File: config.mk
export PLATFORM = asap7
export DESIGN_NAME = fp_add_arbiter
export DESIGN_NICKNAME = d
export VERILOG_FILES = /design/src/rtl/fp_add_pkg.sv /design/src/rtl/fp_add_arbiter_rr_arbiter.sv /design/src/rtl/fp_add_arbiter.sv
export SDC_FILE = /design/constraint.sdc
export NUM_CORES = 1
export LEC_CHECK = 0
export BUFFER_PORTS_ARGS = -buffer_cell BUFx4_ASAP7_75t_R
export CAP_MARGIN = 25
export CELL_PAD_IN_SITES_DETAIL_PLACEMENT = 1
export CELL_PAD_IN_SITES_GLOBAL_PLACEMENT = 1
export CORE_AREA = 1 1 21.3 21.5
export CORNER = WC
export DETAILED_ROUTE_END_ITERATION = 16
export DIE_AREA = 0 0 22.3 22.5
export GPL_ROUTABILITY_DRIVEN = 0
export PLACE_DENSITY_LB_ADDON = 0.1
export SYNTH_ARGS = -nofsm -noshare
export SYNTH_HDL_FRONTEND = slang
export SYNTH_HIERARCHICAL = 1
export SYNTH_MINIMUM_KEEP_SIZE = 0
export SYNTH_SLANG_ARGS = --single-unit
File: constraint.sdc
# times in ps, capacitances in fF
create_clock -name clk -period 920 [get_ports clk]
set_clock_uncertainty 20 [all_clocks]
set_input_delay 46 -clock clk [delete_from_list [all_inputs] [get_ports clk]]
set_output_delay 46 -clock clk [all_outputs]
set_load 3 [all_outputs]
File: src/rtl/fp_add_pkg.sv
// Shared single-precision float definitions for the adder-sharing datapath.
package fp_add_pkg;

  localparam int FP_W  = 32;
  localparam int EXP_W = 8;
  localparam int MAN_W = 23;

  typedef struct packed {
    logic             sign;
    logic [EXP_W-1:0] exp;
    logic [MAN_W-1:0] man;
  } fp32_t;

  localparam logic [FP_W-1:0] FP_ONE  = 32'h3F80_0000;
  localparam logic [FP_W-1:0] FP_ZERO = 32'h0000_0000;

endpackage

File: src/rtl/fp_add_arbiter_rr_arbiter.sv
// Combinational round-robin picker: first eligible requester at or after ptr.
module rr_arbiter #(
  parameter int NUM_REQ = 4,
  parameter int IDX_W   = $clog2(NUM_REQ)
) (
  input  logic [NUM_REQ-1:0] eligible,
  input  logic [IDX_W-1:0]   ptr,
  output logic [NUM_REQ-1:0] grant,
  output logic [IDX_W-1:0]   gnt_idx,
  output logic               gnt_any
);

  logic [IDX_W-1:0] cand;

  // Scan from ptr upward with wraparound; the first hit wins and later hits are masked.
  always_comb begin
    grant   = '0;
    gnt_idx = '0;
    gnt_any = 1'b0;
    cand    = '0;
    for (int off = 0; off < NUM_REQ; off++) begin
      cand = IDX_W'((int'(ptr) + off) % NUM_REQ);
      if (!gnt_any && eligible[cand]) begin
        grant[cand] = 1'b1;
        gnt_idx     = cand;
        gnt_any     = 1'b1;
      end
    end
  end

endmodule

File: src/rtl/fp_add_arbiter.sv
// Shares one pipelined FP adder among NUM_REQ requesters: round-robin issue,
// a tag pipe that follows each operation through the adder, and one holding
// register per requester that keeps the sum until the requester takes it.
module fp_add_arbiter
  import fp_add_pkg::*;
#(
  parameter int NUM_REQ = 4,
  parameter int ADD_LAT = 1,
  parameter int FP_W    = fp_add_pkg::FP_W
) (
  input  logic                    clk,
  input  logic                    rst,
  input  logic [NUM_REQ-1:0]      req_valid,
  output logic [NUM_REQ-1:0]      req_ready,
  input  logic [NUM_REQ*FP_W-1:0] req_a,
  input  logic [NUM_REQ*FP_W-1:0] req_b,
  output logic [NUM_REQ-1:0]      rsp_valid,
  input  logic [NUM_REQ-1:0]      rsp_ready,
  output logic [NUM_REQ*FP_W-1:0] rsp_data,
  output logic [FP_W-1:0]         add_a,
  output logic [FP_W-1:0]         add_b,
  input  logic [FP_W-1:0]         add_c,
  output logic [15:0]             issue_cnt
);

  localparam int IDX_W = $clog2(NUM_REQ);

  // busy[i] covers the whole life of an operation: accept -> adder -> held -> consumed.
  logic [NUM_REQ-1:0] busy;
  logic [NUM_REQ-1:0] eligible;
  logic [NUM_REQ-1:0] grant;
  logic [IDX_W-1:0]   gnt_idx;
  logic               gnt_any;
  logic [IDX_W-1:0]   ptr;
  logic [FP_W-1:0]    gnt_a;
  logic [FP_W-1:0]    gnt_b;

  // Issue stage registers (aligned with the operands presented to the adder).
  logic [FP_W-1:0]    add_a_p0;
  logic [FP_W-1:0]    add_b_p0;
  logic               vld_p0;
  logic [IDX_W-1:0]   id_p0;
  logic [15:0]        issue_cnt_r;

  // Tag pipe; stage ADD_LAT lines up with add_c.
  logic               vld_p [1:ADD_LAT];
  logic [IDX_W-1:0]   id_p  [1:ADD_LAT];

  logic [NUM_REQ-1:0] cap_oh;
  logic [NUM_REQ-1:0] consume;
  logic [NUM_REQ-1:0] rsp_valid_r;
  logic [FP_W-1:0]    rsp_data_r [NUM_REQ];

  assign eligible = req_valid & ~busy;
  assign consume  = rsp_valid_r & rsp_ready;

  rr_arbiter #(
    .NUM_REQ (NUM_REQ),
    .IDX_W   (IDX_W)
  ) u_rr (
    .eligible (eligible),
    .ptr      (ptr),
    .grant    (grant),
    .gnt_idx  (gnt_idx),
    .gnt_any  (gnt_any)
  );

  // grant is only ever raised for an eligible (hence valid) requester, so
  // every grant is an accept.
  assign req_ready = grant;
  assign gnt_a     = req_a[int'(gnt_idx)*FP_W +: FP_W];
  assign gnt_b     = req_b[int'(gnt_idx)*FP_W +: FP_W];

  // ---- stage p0: accept, latch operands, advance pointer, count ----
  // Operands hold their value on idle cycles so the adder inputs do not toggle.
  always_ff @(posedge clk) begin
    if (rst) begin
      add_a_p0    <= FP_W'(FP_ZERO);
      add_b_p0    <= FP_W'(FP_ZERO);
      vld_p0      <= 1'b0;
      id_p0       <= '0;
      ptr         <= '0;
      issue_cnt_r <= 16'd0;
    end else begin
      vld_p0 <= gnt_any;
      if (gnt_any) begin
        add_a_p0    <= gnt_a;
        add_b_p0    <= gnt_b;
        id_p0       <= gnt_idx;
        ptr         <= (int'(gnt_idx) == NUM_REQ-1) ? '0 : gnt_idx + 1'b1;
        issue_cnt_r <= issue_cnt_r + 16'd1;
      end
    end
  end

  assign add_a     = add_a_p0;
  assign add_b     = add_b_p0;
  assign issue_cnt = issue_cnt_r;

  // ---- stages p1..pADD_LAT: tag travels alongside the operation in the adder ----
  // Only the valid bits need clearing; a stale id under vld=0 is harmless.
  always_ff @(posedge clk) begin
    if (rst) begin
      for (int s = 1; s <= ADD_LAT; s++) vld_p[s] <= 1'b0;
    end else begin
      vld_p[1] <= vld_p0;
      for (int s = 2; s <= ADD_LAT; s++) vld_p[s] <= vld_p[s-1];
    end
  end

  // Id shift register paired with the valid chain above.
  always_ff @(posedge clk) begin
    id_p[1] <= id_p0;
    for (int s = 2; s <= ADD_LAT; s++) id_p[s] <= id_p[s-1];
  end

  // Decode which holding register the emerging sum belongs to.
  always_comb begin
    cap_oh = '0;
    if (vld_p[ADD_LAT]) cap_oh[id_p[ADD_LAT]] = 1'b1;
  end

  // ---- capture: holding registers and busy flags ----
  // busy blocks re-issue, so a capture never lands on an unconsumed result
  // of the same requester; different requesters are fully independent.
  always_ff @(posedge clk) begin
    if (rst) begin
      busy        <= '0;
      rsp_valid_r <= '0;
      for (int i = 0; i < NUM_REQ; i++) rsp_data_r[i] <= FP_W'(FP_ZERO);
    end else begin
      for (int i = 0; i < NUM_REQ; i++) begin
        if (grant[i])        busy[i] <= 1'b1;
        else if (consume[i]) busy[i] <= 1'b0;

        if (cap_oh[i]) begin
          rsp_valid_r[i] <= 1'b1;
          rsp_data_r[i]  <= add_c;
        end else if (consume[i]) begin
          rsp_valid_r[i] <= 1'b0;
        end
      end
    end
  end

  assign rsp_valid = rsp_valid_r;

  for (genvar g = 0; g < NUM_REQ; g++) begin : g_rsp
    assign rsp_data[g*FP_W +: FP_W] = rsp_data_r[g];
  end

endmodule
==> Word-level counts from Yosys, hierarchy flattened <==
Memory sizes are Yosys's and may differ from the RTL's.
Index checks and enable logic that the tools add are counted.
{ "word_totals": {"ff_bits": 93, "ramBits": 131, "output_inout_bits": 216, "word_cells": 129, "n_memories": 3} }
{ "mem_list": {"columns": ["name", "depth", "width", "rd", "rd_clocked_by_memory_dff", "write_ports", "line", "source"], "rows": [
  ["rsp_data_r", 4, 32, 4, 0, 4, "fp_add_arbiter.sv:52", "logic [FP_W-1:0] rsp_data_r [NUM_REQ];"],
  ["id_p", 1, 2, 1, 0, 1, "fp_add_arbiter.sv:47", "logic [IDX_W-1:0] id_p [1:ADD_LAT];"],
  ["vld_p", 1, 1, 1, 0, 1, "fp_add_arbiter.sv:46", "logic vld_p [1:ADD_LAT];"]
]} }
{ "op_classes": {"n_addsub": 5, "n_lt_le_gt_ge": 10, "n_eq_ne": 1, "shift": 2, "muxes": 64, "bitwise": 11, "reduce_logical": 19} }
{ "ops": {"columns": ["cell", "n"], "rows": [
  ["$shiftx A128 B8 Y32", 2],
  ["$mux W32", 4],
  ["$mux W1", 41],
  ["$mux W4", 5],
  ["$add A16 B1 Y16 const B", 1],
  ["$reduce_bool A2 Y1", 8],
  ["$lt A2 B3 Y1 const B", 5],
  ["$or A4 B4 Y4", 3],
  ["$demux W1 S2", 5],
  ["$ge A2 B1 Y1 const B", 5],
  ["$mux W2", 5],
  ["$and A4 B4 Y4", 2],
  ["$bmux W1 S2", 4],
  ["$logic_and A1 B1 Y1", 8],
  ["$or A1 B1 Y1", 5],
  ["$add A2 B1 Y2 const B", 2],
  ["$add A2 B2 Y2 const B", 2],
  ["$not A4 Y4", 1],
  ["$logic_not A1 Y1", 3],
  ["$eq A2 B1 Y1 const B", 1]
]} }

==> Depth between registers and ports, before layout <==
Gate-level depths: netlist of the first run.
{ "logic_depth": {"word_depth": 16, "mapped_depth": 15, "mapped_depth_nobuf": 9} }

==> Cells and area by module <==
The synthesis of the first run kept the hierarchy.
{ "modules_own_cells": {"columns": ["module", "n_inst", "cells_each", "area_per_inst_um2", "seq_area_each_um2"], "rows": [
  ["fp_add_arbiter", 1, 1357, 162.494, 65.318],
  ["rr_arbiter", 1, 36, 3.951, 0.000]
]} }

==> Worst setup path before layout of the first run <==
Ideal clock, no wire load.
{ "synth_timing": {"kind": "register to register", "start": "register busy[0]", "end": "register add_a_p0[2] (netlist: add_a[2])", "setup_time_ps": 27.6, "arrival_ps": 519.4, "t_required_ps": 872.4, "path_slack_ps": 353.1, "stages_incl_launch_ff": 15, "synth_period_minus_slack_ps": 566.9, "cell_sequence": "DFFHQNx1 > AND2x2 > BUFx12f > INVx1 > OR3x1 > OA211x2 > BUFx6f > INVx2 > BUFx3 > BUFx4f > BUFx4f > AOI21x1 > OAI22x1 > AO32x1 > BUFx2"} }
{ "synth_between": {"elab_chain_cells": 15, "word_cells_on_any_way": 25} }
{ "synth_rtl": {"columns": ["item", "line", "source"], "rows": [
  ["from (decl)", "fp_add_arbiter.sv:29", "logic [NUM_REQ-1:0] busy;"],
  ["from (signal assigned)", "fp_add_arbiter.sv:128", "busy <= '0;"],
  ["from (signal, indexed assignment)", "fp_add_arbiter.sv:133", "if (grant[i]) busy[i] <= 1'b1;"],
  ["from (signal, indexed assignment)", "fp_add_arbiter.sv:134", "else if (consume[i]) busy[i] <= 1'b0;"],
  ["$not A4 Y4 (*)", "fp_add_arbiter.sv:54", "assign eligible = req_valid & ~busy;"],
  ["$and A4 B4 Y4 (*)", "fp_add_arbiter.sv:54", null],
  ["net eligible[0]", "fp_add_arbiter.sv:30", "logic [NUM_REQ-1:0] eligible;"],
  ["$bmux W1 S2", "fp_add_arbiter_rr_arbiter.sv:23", "if (!gnt_any && eligible[cand]) begin"],
  ["$mux W1 (implied by the code)", "fp_add_arbiter_rr_arbiter.sv:23", null],
  ["$mux W1", "fp_add_arbiter_rr_arbiter.sv:23", null],
  ["$logic_not A1 Y1", "fp_add_arbiter_rr_arbiter.sv:23", null],
  ["$logic_and A1 B1 Y1", "fp_add_arbiter_rr_arbiter.sv:23", null],
  ["$mux W1", "fp_add_arbiter_rr_arbiter.sv:23", null],
  ["$logic_not A1 Y1", "fp_add_arbiter_rr_arbiter.sv:23", null],
  ["$logic_and A1 B1 Y1", "fp_add_arbiter_rr_arbiter.sv:23", null],
  ["$mux W1", "fp_add_arbiter_rr_arbiter.sv:23", null],
  ["$logic_not A1 Y1", "fp_add_arbiter_rr_arbiter.sv:23", null],
  ["$logic_and A1 B1 Y1", "fp_add_arbiter_rr_arbiter.sv:23", null],
  ["$mux W2 (*)", "fp_add_arbiter_rr_arbiter.sv:23", null],
  ["net gnt_idx[0]", "fp_add_arbiter.sv:32", "logic [IDX_W-1:0] gnt_idx;"],
  ["$shiftx A128 B8 Y32 (*)", "fp_add_arbiter.sv:71", "assign gnt_a = req_a[int'(gnt_idx)*FP_W +: FP_W];"],
  ["to (signal assigned)", "fp_add_arbiter.sv:78", "add_a_p0 <= FP_W'(FP_ZERO);"],
  ["to (signal assigned)", "fp_add_arbiter.sv:87", "add_a_p0 <= gnt_a;"],
  ["to (decl)", "fp_add_arbiter.sv:39", "logic [FP_W-1:0] add_a_p0;"]
]} }
Mark *: on every way through the listed nets, which the timed path passes. The rest lies on a longest branch. The select of a mux whose other input is x is not followed.
A chain may end at the register's enable or synchronous reset.

==> Final worst setup path of the first run <==
{ "layout_timing": {"start": "register ptr[1]", "end": "register add_b_p0[12] (netlist: add_b[12])"} }
{ "layout_between": {"elab_chain_cells": 13, "word_cells_on_any_way": 26} }
{ "layout_rtl": {"columns": ["item", "line", "source"], "rows": [
  ["from (decl)", "fp_add_arbiter.sv:34", "logic [IDX_W-1:0] ptr;"],
  ["from (signal assigned)", "fp_add_arbiter.sv:90", "ptr <= (int'(gnt_idx) == NUM_REQ-1) ? '0 : gnt_idx + 1'b1;"],
  ["branches (longest 11 deep; another with $add A2 B1 Y2)", null, null],
  ["$mux W2 (*)", "fp_add_arbiter_rr_arbiter.sv:23", null],
  ["net gnt_idx[0]", "fp_add_arbiter.sv:32", null],
  ["$shiftx A128 B8 Y32 (*)", "fp_add_arbiter.sv:72", "assign gnt_b = req_b[int'(gnt_idx)*FP_W +: FP_W];"],
  ["to (signal assigned)", "fp_add_arbiter.sv:79", "add_b_p0 <= FP_W'(FP_ZERO);"],
  ["to (signal assigned)", "fp_add_arbiter.sv:88", "add_b_p0 <= gnt_b;"],
  ["to (decl)", "fp_add_arbiter.sv:40", "logic [FP_W-1:0] add_b_p0;"]
]} }
Mark *: on every way through the listed nets, which the timed path passes. The select of a mux whose other input is x is not followed.

==> summary.txt, run 1 <==
Synthesis
  • Top cell type's share of synthesized area: 39.24%
  • Cell Area, Synth: 166.4 sq um
  • Syn Inst Count: 1393
  • Sequential area share after synthesis: 39.24%
  • Synthesized area per cell: 0.1195 sq um
  • Synthesized flop and latch total: 224
  • Synth top area cells: DFFHQNx1, BUFx2, AO32x1
  • Post-synth top area cell: DFFHQNx1
  • Syn Nets: 1691
  • YS warnings: 33
  • Library cells used by synthesis: 32

Setup path
  • Reg2Reg Depth: 12
  • Crit path capture: add_b[12]
  • Worst EP arrival: 932 ps
  • Worst setup SP type: flip-flop
  • Worst r2r src: ptr[1]
  • Critical R2R Capture: add_b[12]
  • Worst setup path startpoint: ptr[1]
  • Required time of the worst setup path: 1029 ps
  • Setup crit end kind: flip-flop
  • CP cell instances: INVx1 -> INVx8 -> OR3x1 -> OA211x2 -> INVx5 -> BUFx5 -> AOI21x1 -> BUFx2 -> OAI22x1 -> BUFx2 -> AO32x1 -> BUFx2
  • FF-to-FF setup slack: 97 ps
  • Most Frequent Cell on Critical Path: BUFx2
  • Classification of the worst setup path: flip-flop to flip-flop
  • CP max FO: 74
  • Slowest cell delay on critical path: 106 ps
  • Critical path's slowest cell: BUFx5

GRT
  • GR Util All Layers: 13.24%
  • Grt M4 use: 8.241%
  • Congestion Overflow GR: 0
  • Vias in the first global route: 15470
  • M2 Usage GRT: 25.86%
  • Largest net degree at the start of global routing: 123
  • GR peak layer: M2
  • First-pass GRT wire length: 8.499 mm
  • GR Util M3: 25.47%

Layout
  • Area Overhead vs Synth: 47.92%
  • Most frequent cells in the layout: BUFx4, BUFx2, DFFHQNx1
  • Share of layout cells above drive strength 1: 59.78%
  • Fin nets: 2454
  • Antenna diodes: 0
  • Most common cell after layout, fill and taps aside: BUFx4
  • Number of fill cells: 3181

Power and ir drop
  • Sw Pwr: 298.4 uW
  • Power Dens Cells: 3808 nW/um^2
  • Internal power: 635.6 uW
  • Flop pwr share: 32.0%
  • Logic pwr share: 46.5%
  • Leak Pwr: 3573 nW
  • Switching share of total power: 31.83%
  • Pwr Total: 937.6 uW
  • Clk network pwr share: 21.5%
  • Peak VDD IR: 1.298 mV

Route
  • Total routed wirelength: 6.149 mm
  • Avg WL per Cell: 2.641 um
  • Via count: 16050
  • Antenna Nets Post-Route: 0
  • Routed vias/inst: 6.896
  • Wire length on M2: 1.981 mm
  • Initial drt markers: 287
  • M3 wire length: 2.881 mm
  • M4 WL post-DR: 850 um
  • Drt first pass iters: 4
  • DRC: 0

CTS
  • Clock latency at the later pin of the worst-skew pair: 153 ps
  • TritonCTS Buffers: 29
  • Clk slew on worst S/H paths: 24 ps
  • Post-CTS setup buffer count: 0
  • Root Driver: BUFx4
  • Max Buffers Root-to-Sink: 3
  • CTS tree: done
  • Sinks on Clock Net: 224
  • H-tree levels: 1

Floorplan
  • Ports: 514
  • Die height: 22.50 um
  • Starting Density: 40.59%
  • Site row count: 75
  • DIE AREA: 501.8 sq um
  • Core area: 410.1 sq um
  • Die width: 22.30 um

Timing
  • F_max: 1215 MHz
  • RSZ-0062 raised after global routing: no
  • Final setup viols: 0
  • Setup TNS: 0 ps
  • Tcrit/Tclk final: 89.50%
  • Final hold vios: 0
  • Min Clock Period, post-route: 823.4 ps
  • Worst-Margin Slew: 283.4 ps
  • Fin. max-slew vios: 0
  • Slew headroom: 11.45%

Run status
  • Outcome: finished, final reports clean

Placed design
  • Detail Placement HPWL: 3.733 mm
  • Port Buffers: 513

Hold path
  • Worst min path class: primary input to flip-flop

Run
  • Max-cap violations: 0
[stage by stage]
stage               hold slack [ps]  worst slack [ps]  std cells  cell area [sq um]  util, %
finish                        7.684             96.63       2328              246.2    60.04
global route                 0.8478             70.31       2328              246.2    60.04
CTS                          -32.62             118.8       2224              238.3    58.10
detailed placement            47.38             191.3       1800              203.7    49.67
global placement              46.53             199.3       1800              203.7    49.67
floorplan                     37.45             353.1       1393              166.4        -
[cell families (layout without fill, tap and decap cells)]
logic type             Yosys count  after routing  share of synthesized area (%)
AND/OR/NAND/NOR                233            233                          12.45
buffers and inverters          499           1284                          18.65
flip-flops                     224            224                          39.24
AO/OA/AOI/OAI                  431            431                          29.08
XOR/XNOR                         6              6                         0.5781
[metal layers]
layer	part of all wire, %	vias up
M3	47	1150
M2	32	8446
M1	-	6102
M7	0.24	-
M6	0	4
M5	6.8	4
M4	14	347
[layout make-up]
class | instances | area, sq um | area share (%)
Timing Repair Buffer | 1004 | 88.69 | 36.02
Multi-Input combinational cell | 670 | 70.09 | 28.47
Sequential cell | 224 | 65.32 | 26.53
Inverter | 227 | 10.19 | 4.140
Clock buffer | 49 | 7.203 | 2.925
Tap cell | 150 | 4.374 | 1.777
Clock inverter | 4 | 0.3353 | 0.1362
[cells in the mapped netlist, drive strengths merged]
library cell / count
AO22: 33
AO31: 2
NOR3: 1
OAI21: 5
AND2: 106
AND3: 13
XNOR2: 6
AOI22: 1
OA211: 79
BUF: 272
AO21: 116
NOR2: 10
AO32: 124
OR2: 38
OAI22: 29
OR4: 5
NAND2: 41
OR3: 14
INV: 227
OA21: 7
AOI21: 34
OR5: 4
DFFHQN: 224
OA22: 1
AND4: 1
[registers in the layout, indices dropped and copies added, names as in the netlist, 2 cells and up]
register and count:
id_p0 2, busy 4, add_b 32, ptr 2
rsp_data_r 128, id_p 2, add_a 32, issue_cnt 16
rsp_valid 4
[power groups by stage]
stage                     Clock [mW]  Sequential, mW  Combinational [mW]
after global placement             0           0.307               0.347
final                          0.201           0.300               0.436
after detailed placement           0           0.307               0.349
after CTS                      0.202           0.299               0.407
after floorplan                    0           0.305               0.284
after global routing           0.211           0.302               0.455
[worst max-delay path: cells and delay by family, from the launching register on]
family | cells | cell delay (ps)
and+or+nand+nor | 1 | 48
DFF | 1 | 75
buffers and inverters | 7 | 439
AOI/OAI and AO/OA | 4 | 201
[repair_timing]
action                                 CTS  global route
hold buffers                           371           103
endpoints found under the hold margin  202            44
gates resized for setup                  0             0
[worst min path at each step]
| stage | from | endpoint | slack, ps | cells after the start |
|---|---|---|---|---|
| after global placement | id_p0[1] | id_p[1][1] | 47 | 1 |
| after floorplan | add_c[0] | rsp_data_r[1][0] | 37 | 1 |
| after detailed placement | id_p0[1] | id_p[1][1] | 47 | 1 |
| final | add_c[30] | rsp_data_r[2][30] | 8 | 5 |
| after CTS | req_a[83] | add_a[19] | -33 | 4 |
| after global routing | add_c[30] | rsp_data_r[2][30] | 0.8 | 5 |
No activity file was read; power rests on OpenSTA's default activity.
==> run 2, diff against run 1 <==
Clock period 920 ps to 985 ps, I/O delays scaled along.
==> summary.txt, run 2 (synthesis results as in run 1) <==
Run status
  • Outcome: finished, final reports clean (unchanged)

Run
  • Max-cap violations: 0 (unchanged)

Timing
  • RSZ-0062 raised after global routing: no (unchanged)
  • Final hold vios: 0 (unchanged)
  • Fin. max-slew vios: 0 (unchanged)
  • Min Clock Period, post-route: 775.7 ps (was 823.4 ps)
  • PnR worst setup slack: 209.3 ps (was 96.63 ps)
  • F_max: 1289 MHz (was 1215 MHz)
  • Final setup viols: 0 (unchanged)
  • Min Hold Slack: 10.70 ps (was 7.684 ps)
  • Slew headroom: 16.64% (was 11.45%)
  • Setup TNS: 0 ps (unchanged)
  • Worst-Margin Slew: 266.7 ps (was 283.4 ps)
  • Tcrit/Tclk final: 78.75% (was 89.50%)

CTS
  • Root Driver: BUFx4 (unchanged)
  • Clk slew on worst S/H paths: 23 ps (was 24 ps)
  • CTS Hold Bufs: 371 (unchanged)
  • Max Buffers Root-to-Sink: 3 (unchanged)
  • Post-CTS setup buffer count: 0 (unchanged)
  • CTS tree: done (unchanged)
  • TritonCTS Buffers: 29 (unchanged)
  • Clock latency at the later pin of the worst-skew pair: 148 ps (was 153 ps)
  • H-tree levels: 1 (unchanged)
  • Sinks on Clock Net: 224 (unchanged)
  • Post-CTS sizing: 0 (unchanged)

Placed design
  • Pre-CTS WS: 330.3 ps (was 191.3 ps)
  • DP Area: 203.7 sq um (about the same)
  • Detail Placement HPWL: 3.743 mm (was 3.733 mm)
  • Port Buffers: 513 (unchanged)

Route
  • Routed vias/inst: 6.874 (was 6.896)
  • Drt first pass iters: 4 (unchanged)
  • Antenna Nets Post-Route: 0 (unchanged)
  • Total routed wirelength: 5.846 mm (was 6.149 mm)
  • Initial drt markers: 350 (was 287)
  • DRC: 0 (unchanged)
  • Via count: 15530 (was 16050)
  • Avg WL per Cell: 2.588 um (was 2.641 um)

GRT
  • GR Util All Layers: 13.19% (was 13.24%)
  • M2 Usage GRT: 26.31% (was 25.86%)
  • Largest net degree at the start of global routing: 131 (was 123)
  • Congestion Overflow GR: 0 (unchanged)
  • GR Util M3: 26.13% (was 25.47%)
  • GR peak layer: M2 (unchanged)
  • First-pass GRT wire length: 8.450 mm (was 8.499 mm)
  • Vias in the first global route: 15290 (was 15470)
  • Grt M4 use: 7.460% (was 8.241%)

Setup path
  • Worst path top cell family by delay: buffers and inverters (unchanged)
  • Setup crit end kind: flip-flop (unchanged)
  • Worst setup SP type: flip-flop (unchanged)
  • Most Frequent Cell on Critical Path: BUFx2 (unchanged)
  • Slowest cell delay on critical path: 111 ps (was 106 ps)
  • FF-to-FF setup slack: 209 ps (was 97 ps)
  • Critical path's slowest cell: BUFx2 (was BUFx5)
  • CP cell instances: INVx1 -> INVx8 -> OR3x1 -> OA211x2 -> INVx5 -> BUFx2 -> AOI21x1 -> BUFx2 -> OAI22x1 -> BUFx2 -> AO32x1 -> BUFx2 (was INVx1 -> INVx8 -> OR3x1 -> OA211x2 -> INVx5 -> BUFx5 -> AOI21x1 -> BUFx2 -> OAI22x1 -> BUFx2 -> AO32x1 -> BUFx2)
  • Required time of the worst setup path: 1087 ps (was 1029 ps)
  • CP max FO: 81 (was 74)
  • Classification of the worst setup path: flip-flop to flip-flop (unchanged)
  • CP Buf/Inv Count: 7 (unchanged)
  • Worst EP arrival: 877 ps (was 932 ps)

Layout
  • Antenna diodes: 0 (unchanged)
  • Post-route cell area: 240.8 sq um (was 246.2 sq um)
  • Final core utilization: 58.72% (was 60.04%)
  • Number of fill cells: 3127 (was 3181)
  • Area Overhead vs Synth: 44.67% (was 47.92%)
  • Fin nets: 2385 (was 2454)
  • Share of layout cells above drive strength 1: 58.46% (was 59.78%)
  • Most frequent cells in the layout: BUFx4, BUFx2, DFFHQNx1 (unchanged)
  • Multi-input logic area: 70.09 sq um (unchanged)
  • Max reg flops: 128 (unchanged)
  • Biggest register: rsp_data_r (unchanged)
  • Register area: 65.32 sq um (unchanged)
  • Most common cell after layout, fill and taps aside: BUFx4 (unchanged)

Floorplan
  • Die width: 22.30 um (unchanged)
  • Die height: 22.50 um (unchanged)
  • Site row count: 75 (unchanged)
  • Ports: 514 (unchanged)
  • Starting Density: 40.59% (unchanged)
  • DIE AREA: 501.8 sq um (unchanged)
  • Core area: 410.1 sq um (unchanged)

Power and ir drop
  • Power Dens Cells: 3545 nW/um^2 (was 3808 nW/um^2)
  • Peak VDD IR: 1.326 mV (was 1.298 mV)
  • Leak Pwr: 3494 nW (was 3573 nW)

Hold path
  • Worst min path class: primary input to flip-flop (unchanged)
run 2: through the flow:
step | power, mW | std cells
finish | 0.8537 | 2259
global route | 0.8837 | 2259
CTS | 0.8476 | 2224
detailed placement | 0.6147 | 1800
global placement | 0.6118 | 1800
floorplan | 0.5506 | 1393
run 2: final cells by class:
class,instances,area share [%]
inverter,227,4.232
timing repair buffer,935,34.76
sequential,224,27.13
tap,150,1.816
clock inverter,2,0.06055
clock buffer,51,2.900
multi-input combinational,670,29.11
run 2: final timing paths:
check,cells past startpoint,start,end
worst max register to register,12,ptr[1],add_a[16]
worst max-delay path,12,ptr[1],add_a[16]
worst min-delay path,5,add_c[11],rsp_data_r[0][11]
worst min register to register,1,id_p0[1],id_p[1][1]
run 2: report_power, final:
| part | switching (mW) | internal [mW] | total, mW | leakage [nW] |
|---|---|---|---|---|
| logic | 0.174 | 0.219 | 0.396 | 2780 |
| clock network | 0.0772 | 0.101 | 0.178 | 126 |
| registers | 0.0179 | 0.262 | 0.280 | 591 |
| total | 0.269 | 0.581 | 0.854 | 3490 |
run 2: layer usage:
metal / vias to the layer above / routed length (um)
M5: 2 / 358
M3: 1100 / 2741
M2: 8142 / 1909
M7: - / 8
M4: 318 / 828
M1: 5964 / -
M6: 2 / 0
run 2: worst reg2reg max path, stage delays in order (launching register included):
cell and delay (ps):
DFFHQNx1 74, INVx1 87, INVx8 32, OR3x1 47, OA211x2 66, INVx5 65, BUFx2 164, AOI21x1 32
BUFx2 37, OAI22x1 20, BUFx2 38, AO32x1 35, BUFx2 32
